File: src/rtl/ser_pkg.sv
// Shared types and sizing helpers for the q byte serializer.
// Build option: define SER_PARITY_EN to append an even-parity bit to each frame.
package ser_pkg;

    typedef enum logic {
        IDLE  = 1'b0,
        SHIFT = 1'b1
    } state_t;

`ifdef SER_PARITY_EN
    localparam int PARITY_BITS = 1;
`else
    localparam int PARITY_BITS = 0;
`endif

    function automatic int frame_bits(input int width);
        return width + PARITY_BITS;
    endfunction

    // Counter wide enough to hold the value n itself.
    function automatic int cnt_width(input int n);
        return $clog2(n + 1);
    endfunction

endpackage

File: src/rtl/q_byte_serializer_bit_timer.sv
// Bit-period divider: tc marks the last clk cycle of each serial bit.
// Cleared while idle so every frame starts on a fresh bit period.
module q_byte_serializer_bit_timer
    import ser_pkg::*;
#(
    parameter int CLKS_PER_BIT = 1
) (
    input  logic clk,
    input  logic rst,
    input  logic clear,
    input  logic en,
    output logic tc
);

    localparam int TW = cnt_width(CLKS_PER_BIT);

    logic [TW-1:0] count;

    assign tc = en && (count == TW'(CLKS_PER_BIT - 1));

    always_ff @(posedge clk or posedge rst) begin
        if (rst) begin
            count <= '0;
        end else if (clear) begin
            count <= '0;
        end else if (en) begin
            count <= tc ? '0 : count + TW'(1);
        end
    end

endmodule

File: src/rtl/q_byte_serializer.sv
// Parallel-to-serial stage behind ar_m with a one-word holding register.
// Build option: SER_PARITY_EN adds an even-parity bit after the data bits.
module q_byte_serializer
    import ser_pkg::*;
#(
    parameter int WIDTH        = 8,
    parameter int CLKS_PER_BIT = 1,
    parameter bit MSB_FIRST    = 1'b1
) (
    input  logic             clk,
    input  logic             rst,
    input  logic [WIDTH-1:0] din,
    input  logic             din_valid,
    output logic             din_ready,
    output logic             sdo,
    output logic             sdo_valid,
    output logic             busy,
    output logic             done
);

    localparam int FRAME_BITS = frame_bits(WIDTH);
    localparam int BIW        = cnt_width(FRAME_BITS);

    state_t state_q;
    state_t state_d;

    logic [WIDTH-1:0]      hold;
    logic                  hold_full;
    logic [FRAME_BITS-1:0] shreg;
    logic [FRAME_BITS-1:0] load_word;
    logic [FRAME_BITS-1:0] shifted;
    logic [BIW-1:0]        bit_idx;
    logic                  accept;
    logic                  load;
    logic                  advance;
    logic                  last;
    logic                  tc;
    logic                  out_bit;

    assign accept = din_valid && din_ready;

`ifdef SER_PARITY_EN
    logic parity;
    assign parity    = ^hold;
    assign load_word = MSB_FIRST ? {hold, parity} : {parity, hold};
`else
    assign load_word = hold;
`endif

    // The outgoing bit always sits at the end the shifter moves toward.
    assign shifted = MSB_FIRST ? {shreg[FRAME_BITS-2:0], 1'b0}
                               : {1'b0, shreg[FRAME_BITS-1:1]};
    assign out_bit = MSB_FIRST ? shreg[FRAME_BITS-1] : shreg[0];

    q_byte_serializer_bit_timer #(
        .CLKS_PER_BIT(CLKS_PER_BIT)
    ) u_timer (
        .clk  (clk),
        .rst  (rst),
        .clear(state_q == IDLE),
        .en   (state_q == SHIFT),
        .tc   (tc)
    );

    always_ff @(posedge clk or posedge rst) begin
        if (rst) begin
            state_q <= IDLE;
        end else begin
            state_q <= state_d;
        end
    end

    always_comb begin
        state_d = state_q;
        load    = 1'b0;
        advance = 1'b0;
        last    = 1'b0;
        unique case (state_q)
            IDLE: begin
                if (hold_full) begin
                    load    = 1'b1;
                    state_d = SHIFT;
                end
            end
            SHIFT: begin
                if (tc) begin
                    if (bit_idx == BIW'(FRAME_BITS - 1)) begin
                        last = 1'b1;
                        if (hold_full) begin
                            load = 1'b1;
                        end else begin
                            state_d = IDLE;
                        end
                    end else begin
                        advance = 1'b1;
                    end
                end
            end
        endcase
    end

    always_ff @(posedge clk or posedge rst) begin
        if (rst) begin
            hold      <= '0;
            hold_full <= 1'b0;
            din_ready <= 1'b1;
        end else begin
            if (accept) begin
                hold      <= din;
                hold_full <= 1'b1;
            end else if (load) begin
                hold_full <= 1'b0;
            end
            // Lags hold_full by one cycle after a load, drops at once on accept.
            din_ready <= accept ? 1'b0 : !hold_full;
        end
    end

    always_ff @(posedge clk or posedge rst) begin
        if (rst) begin
            shreg   <= '0;
            bit_idx <= '0;
        end else if (load) begin
            shreg   <= load_word;
            bit_idx <= '0;
        end else if (advance) begin
            shreg   <= shifted;
            bit_idx <= bit_idx + BIW'(1);
        end
    end

    assign sdo_valid = (state_q == SHIFT);
    assign sdo       = sdo_valid && out_bit;
    assign busy      = sdo_valid || hold_full;
    assign done      = last;

endmodule

File: config.mk
export PLATFORM = asap7
export DESIGN_NAME = q_byte_serializer
export DESIGN_NICKNAME = d
export VERILOG_FILES = /design/src/rtl/ser_pkg.sv /design/src/rtl/q_byte_serializer_bit_timer.sv /design/src/rtl/q_byte_serializer.sv
export SDC_FILE = /design/constraint.sdc
export NUM_CORES = 1
export LEC_CHECK = 0
export BUFFER_PORTS_ARGS = -buffer_cell BUFx2_ASAP7_75t_R
export CAP_MARGIN = 20
export CORE_MARGIN = 1.2
export CORE_UTILIZATION = 30
export CORNER = WC
export DETAILED_ROUTE_END_ITERATION = 6
export PLACE_DENSITY = 0.53
export SYNTH_ARGS = -nofsm -noshare
export SYNTH_HDL_FRONTEND = slang
export SYNTH_SLANG_ARGS = --single-unit
File: constraint.sdc
# times in ps, capacitances in fF
create_clock -name clk -period 440 [get_ports clk]
set_clock_uncertainty 20 [all_clocks]
set_input_delay 88 -clock clk [delete_from_list [all_inputs] [get_ports clk]]
set_output_delay 88 -clock clk [all_outputs]
set_load 1 [all_outputs]
# --- After elaboration in Yosys (flattened, before gate mapping) ---
# Cells that the tools add are included.
word_totals:
  reg_bits: 24
  latchBits: 0
  ramBits: 0
  romBits: 0
  in_bits: 11
  out_inout_bits: 5
  word_cells: 41
  mem_count: 0
classes:
  n_addsub: 2
  mul: 0
  n_div: 0
  magnitude_cmp: 0
  eq_ne: 1
  shifts: 0
  mux: 22
  bitwise: 2
  reduce_logical: 7
op_table:
  columns: ["op", "count"]
  rows:
  - ["two-way mux 1 bit", 16]
  - ["two-way mux 8 bit", 2]
  - ["two-way mux 4 bit", 2]
  - ["adder 4 x 1 -> 4 bit, second input constant", 1]
  - ["equality test 4 x 3 -> 1 bit, second input constant", 1]
  - ["case mux 1 bit (2 select lines)", 2]
  - ["nonzero test 2 bit", 2]
  - ["logical AND 1 bit", 3]
  - ["NOT 1 bit", 2]
  - ["adder 1 bit, second input constant", 1]
  - ["zero test 1 bit", 1]
  - ["logical OR 1 bit", 1]

# --- Longest topological paths before layout ---
# Gate-level depths: netlist of run 1.
depth:
  depth_word: 6
  mapped_depth: 5
  mapped_depth_nobuf: 3

# --- Hierarchy ---
# A second synthesis of run 1 with hierarchy kept.
hier_totals:
  hier_cells: 119
  hier_area_um2: 18.502
modules_own_cells:
  columns: ["mod", "instances", "cells_each", "area_each_um2", "seq_area_each_um2"]
  rows:
  - ["q_byte_serializer", 1, 114, 17.788, 8.719]
  - ["q_byte_serializer_bit_timer", 1, 5, 0.714, 0.379]

# --- Least setup slack after synthesis of run 1 ---
# OpenSTA, ideal clock, no wires.
synth_path:
  path_kind: "reg-to-reg"
  from: "register bit_idx[0]"
  to: "register shreg[0]"
  setup_time_ps: 10.6
  t_arrival_ps: 319.0
  required_ps: 409.4
  path_slack_ps: 90.5
  path_stages_with_launch: 5
  path_buffers: 1
  path_cell_list: "DFFASRHQNx1 NOR3x2 AO21x1 OA211x2 BUFx6f"
synth_between:
  elab_chain_cells: 5
  word_cells_on_any_way: 9
  cone_classes: "1 x eq/ne; 7 x mux; 1 x reduce/logical"
synth_rtl:
  columns: ["item", "line", "text"]
  rows:
  - ["from (decl)", "q_byte_serializer.sv:32", "logic [BIW-1:0] bit_idx;"]
  - ["from (signal assigned)", "q_byte_serializer.sv:128", "bit_idx <= bit_idx + BIW'(1);"]
  - ["equality test 4 x 3 -> 1 bit (*)", "q_byte_serializer.sv:87", "if (bit_idx == BIW'(FRAME_BITS - 1)) begin"]
  - ["two-way mux 1 bit", "q_byte_serializer.sv:87", null]
  - ["two-way mux 1 bit", "q_byte_serializer.sv:86", "if (tc) begin"]
  - ["case mux 1 bit (2 select lines) / two-way mux 1 bit (equally long branches)", "q_byte_serializer.sv:78", "unique case (state_q)"]
  - ["two-way mux 8 bit / nonzero test 2 bit (equally long branches)", null, null]
  - ["to (signal assigned)", "q_byte_serializer.sv:124", "shreg <= load_word;"]
  - ["to (signal assigned)", "q_byte_serializer.sv:127", "shreg <= shifted;"]
  - ["to (decl)", "q_byte_serializer.sv:29", "logic [FRAME_BITS-1:0] shreg;"]
# Every way passes the cells marked *; elsewhere a longest branch is shown, timed or not.
# A chain may end at the register's enable or synchronous reset.

# --- Worst setup path after layout of run 1 ---
layout_path:
  from: "register bit_idx[1]"
  to: "output port done"
layout_between:
  elab_chain_cells: 4
layout_rtl:
  columns: ["item", "line", "text"]
  rows:
  - ["equality test 4 x 3 -> 1 bit", "q_byte_serializer.sv:87", null]
  - ["two-way mux 1 bit", "q_byte_serializer.sv:87", null]
  - ["two-way mux 1 bit", "q_byte_serializer.sv:86", null]
  - ["two-way mux 1 bit", "q_byte_serializer.sv:78", null]
  - ["to (decl)", "q_byte_serializer.sv:18", "output logic done"]
# Every way passes these cells.

==> results of run 1 <==
## cell type report
cell class,count,area (sq um),area share (%)
tie cells,23,1.01,4.67
well taps,56,1.63,7.58
multi-input cells,71,7.41,34.4
clock buffers,4,0.292,1.35
flip-flops and latches,23,8.72,40.5
repair buffers,25,1.84,8.53
inverters,15,0.656,3.04
## critical path: cells and delay by family, from the launching register on
family	cells	cell delay, ps
flip-flops	1	142
buffers and inverters	1	29
AND/OR/NAND/NOR	2	70
## per-layer routing
metal	vias up	track usage, %
M1	452	-
M2	655	8.10
M3	41	6.89
M4	8	1.17
M5	0	1.84
M6	0	0
M7	-	0
## worst paths after layout
check,slack [ps],endpoint,start
setup reg to reg,81,shreg[0]$_DFFE_PP0P_,bit_idx[1]$_DFFE_PP0P_
setup / recovery,20,done,bit_idx[1]$_DFFE_PP0P_
hold / removal,12,hold[7]$_DFFE_PP0P_,rst
max in group asynchronous,257,shreg[2]$_DFFE_PP0P_,rst
hold reg to reg,83,hold[1]$_DFFE_PP0P_,hold[1]$_DFFE_PP0P_
min in group clk,26,hold_full$_DFFE_PP0P_,din_valid
## where the power goes
part           switching (mW)  internal, mW
clock network          0.0143       0.00723
registers              0.0201        0.0809
logic                  0.0576        0.0682
## sequential cells by signal, indices dropped and copies added, names as in the netlist
| signal | cells |
|---|---|
| hold_full | 1 |
| din_ready | 1 |
| shreg | 8 |
| hold | 8 |
| sdo_valid | 1 |
| bit_idx | 4 |
## per-stage QoR
stage / setup WS, ps / instances / total power [mW] / cell area, sq um / util [%]
4_1_cts: 2.72 / 213 / 0.246 / 21.3 / 36.7
3_3_place_gp: 80.2 / 209 / 0.224 / 21.0 / 36.2
6_report: 19.8 / 217 / 0.249 / 21.5 / 37.2
5_1_grt: 5.76 / 217 / 0.261 / 21.5 / 37.2
3_5_place_dp: 73.9 / 209 / 0.225 / 21.0 / 36.2
2_1_floorplan: 90.5 / 142 / 0.221 / 18.9 / -
## timing repair
| action | in CTS | in global routing |
|---|---|---|
| hold endpoints to repair | 0 | 0 |
| setup endpoints to repair | 0 | 2 |
| setup buffers | 0 | 4 |
## Yosys cell counts
master	n	area share, %
DFFASRHQNx1	23	49
OA21x2	17	9.7
INVx1	15	3.7
AO21x1	11	5.4
NAND2x1	11	5.4
OR3x1	9	4.4
AOI211x1	7	6.8
AND2x2	5	2.4
NOR2x1	5	2.4
BUFx2	3	1.2
BUFx5	2	1.3
BUFx6f	2	1.6
AND3x1	1	0.49
AO22x1	1	0.73
AO32x1	1	0.65
BUFx3	1	0.49
BUFx4f	1	0.65
BUFx8	1	0.97
NOR3x2	1	1.6
OA211x2	1	0.65
OAI21x1	1	0.65
TIEHIx1	1	0.24
## logic make-up (layout without fill, tap and decap cells)
| family | Yosys count | after routing | synth area share (%) |
|---|---|---|---|
| compound gates | 39 | 39 | 24.5 |
| simple gates | 32 | 32 | 16.7 |
| buf+inv | 25 | 44 | 9.91 |
| flops | 23 | 23 | 48.6 |
| other cells | 1 | 23 | 0.244 |
==> impl_metrics.toml, run 1 <==
[outcome]
status = "completed"

[yosys]
syn_inst = 120
synth_warnings = 1
yosysSeqAreaShare_pct = 48.6
synth_cell_type_count = 22
syn_area_sq_um = 17.9
avgSynthCellArea_sq_um = 0.150
ys_ff_latch = 23

[detailed_routing]
dr.pass1.iters = 2
m2Wirelength_um = 118
m3_length_um = 140
postRouteAntennaNets = 0
drc = 0
routed-wl-m4_um = 19
routedWlPerCell_um = 1.34
viasPerCell = 5.33
wl_um = 291
top_layer = "M5"
drt_iter0_drc = 6
vias = 1156

[critical_path]
cp-end-kind = "output port"
cp.arrival_ps = 312
required_ps = 332
cpPeakStageDelay_ps = 142
crit_fanout = 6
crit_chain = "NOR3x2, AND3x1, BUFx2"
cp-start-kind = "flip-flop"
rr_worst_depth = 3
crit_type = "flip-flop to output port"
cpMaxStageDelayCell = "DFFASRHQNx1"

[cells_and_area]
final_cell_mix = "BUFx2, DFFASRHQNx1, TIEHIx1"
drive_above_1_share_pct = 32.9
fin_nets = 173
final_common_cell = "BUFx2"
nFillCells = 318
syn_to_final_growth_pct = 20.1
antennaDiodeCount = 0

[grt]
grt_pass1_wl_um = 475
grtUsageTotal_pct = 3.67
grt_max_degree = 20
overflow = 0
grt_pass1_vias = 1076

[timing]
period_share_pct = 95.5
tightestPinTransition_ps = 134
setup-tns-final_ps = 0
drv_slew = 0
slew_headroom_pct = 58.2
period_minus_slack_ps = 420
finalHoldViolations = 0
fmax_mhz = 2380
setup_viol_count_final = 0
hold_slack_ps = 12.0
rsz0062_at_grt = "no"

[power_and_ir_drop]
p_leak_nw = 173
p_per_area_mw_per_mm2 = 11500
peakVddDrop_v = 0.00176

[clock_tree]
cts.sinks = 23
post_cts_resized = 0
cts_tree = "built"
cts_hold_buf = 0
cts_inserted_buffers = 3
htree_levels = 1
root_buffer = "BUFx2"
clk_pin_slew_worst_paths_ps = 61
cts_buffer_depth = 2
clock_latency_ps = 72

[placement]
portBuffers = 15
dp.final_hpwl_um = 223
gp_congestion = 0.543

[die]
rows = 28
die_y_um = 10.1
fp.dieArea_sq_um = 103
num_io_pins = 16
die_w_um = 10.1
start_util_pct = 31.0
core-area_sq_um = 58.0

[hold_path]
min_path_type = "primary input to asynchronous set/reset pin"

[job]
drv_cap = 0
(Power assumes the default switching activity.)
==> run 2: changes to the inputs <==
- CORE_UTILIZATION: 30 -> 45
- PLACE_DENSITY: 0.53 -> 0.7
==> run 2 against run 1 <==
Compared with the run above: worst hold slack improved by 9.0 ps; via count fell by 0.17%; die area fell by 26%; largest power group unchanged.
==> impl_metrics.toml, run 2 (synthesis gave the netlist of run 1 again) <==
[outcome]
status = "completed"

[cells_and_area]
reg_top3 = "hold x8, shreg x8, bit_idx x4"
fin_nets = 171
final_cell_mix = "BUFx2, DFFASRHQNx1, TIEHIx1"
drive_above_1_share_pct = 32.1
antennaDiodeCount = 0
final_common_cell = "BUFx2"
syn_to_final_growth_pct = 17.4
fin_util_pct = 56.6

[critical_path]
cp-start-kind = "flip-flop"
required_ps = 332
cp-end-kind = "output port"
crit_fanout = 6
crit_type = "flip-flop to output port"
cp.arrival_ps = 314

[power_and_ir_drop]
p_int_mw = 0.155
p_per_area_mw_per_mm2 = 11700
p_leak_nw = 171
swShare_pct = 37.3
seqPwrFrac_pct = 41.4
combPwrFrac_pct = 50.0
pwr-share-clk_pct = 8.7
p_total_mw = 0.247
switching_power_mw = 0.0922
peakVddDrop_v = 0.00378

[detailed_routing]
postRouteAntennaNets = 0
drc = 0
routedWlPerCell_um = 1.42
drt_iter0_drc = 15
viasPerCell = 5.68
wl_um = 289
dr.pass1.iters = 2
vias = 1154

[grt]
grt_pass1_wl_um = 498
overflow = 0
grt_pass1_vias = 1171
grtUsageTotal_pct = 5.00
grt_max_degree = 20

[timing]
rsz0062_at_grt = "no"
slew_headroom_pct = 43.7
finalWorstSetupSlack_ps = 18.4
period_minus_slack_ps = 422
period_share_pct = 95.8
drv_slew = 0
setup-tns-final_ps = 0
fmax_mhz = 2370
setup_viol_count_final = 0
finalHoldViolations = 0
tightestPinTransition_ps = 180

[die]
core-area_sq_um = 37.2
start_util_pct = 48.2
fp.dieArea_sq_um = 76.0
die_w_um = 8.72
die_y_um = 8.72
rows = 22
num_io_pins = 16

[hold_path]
min_path_type = "primary input to flip-flop"

[clock_tree]
root_buffer = "BUFx2"
clk_pin_slew_worst_paths_ps = 59
cts_tree = "built"
cts_inserted_buffers = 3
clock_latency_ps = 71
htree_levels = 1
cts.sinks = 23
cts_buffer_depth = 2

[placement]
dp.final_hpwl_um = 224
portBuffers = 15
gp_congestion = 0.469
place_ws_ps = 75.0

[job]
drv_cap = 0
-- run 2: cell types whose count changed in the layout (fill, tap and decap cells not counted) --
| cell | change |
|---|---|
| BUFx2 | -3 |
| BUFx3 | +1 |
-- run 2: worst paths after layout --
path	from	endpoint	slack [ps]	cells past startpoint
max in group asynchronous	rst	shreg[3]$_DFFE_PP0P_	247	3
max reg2reg	bit_idx[1]$_DFFE_PP0P_	shreg[0]$_DFFE_PP0P_	79	3
min reg2reg	hold[3]$_DFFE_PP0P_	hold[3]$_DFFE_PP0P_	85	2
min	din_valid	hold_full$_DFFE_PP0P_	21	3
max	bit_idx[1]$_DFFE_PP0P_	done	18	3
min in group asynchronous	rst	bit_idx[1]$_DFFE_PP0P_	29	2
-- run 2: what timing repair did --
action | 4_1_cts | 5_1_grt
endpoints found under the setup margin | 0 | 1
setup buffers | 0 | 2
hold endpoints to repair | 0 | 0
hold buffers | 0 | 0
gates resized for setup | 0 | 0
-- run 2: critical path, stage by stage (launching register included) --
cell and delay, ps:
DFFASRHQNx1 143, NOR3x2 29, AND3x1 41, BUFx2 29
-- run 2: cell type report --
class	instances	area, sq um
Fill cell	208	16.1
Inverter	15	0.656
Sequential cell	23	8.72
Multi-Input combinational cell	71	7.41
Clock buffer	4	0.292
Timing Repair Buffer	23	1.71
Tie cell	23	1.01
Tap cell	44	1.28
-- run 2: power groups by stage --
stage               logic, mW  clock network, mW  registers [mW]
CTS                     0.121             0.0218           0.104
global route            0.132             0.0234           0.104
global placement        0.119                  0           0.104
floorplan               0.124                  0          0.0974
detailed placement      0.120                  0           0.105
finish                  0.123             0.0214           0.102
-- run 2: metal layers --
metal,wire [um],track usage (%)
M2,111,10.6
M3,149,10.3
M4,15,1.38
M5,12,1.99
M6,0,0
M7,0,0
-- run 2: through the flow --
step                      std cells  hold slack (ps)  cell area (sq um)
after floorplan                 142             76.9               18.9
after global placement          197             86.3               20.6
after detailed placement        197             84.6               20.6
after CTS                       201             20.7               20.9
after global routing            203             17.5               21.1
final                           203             21.0               21.1
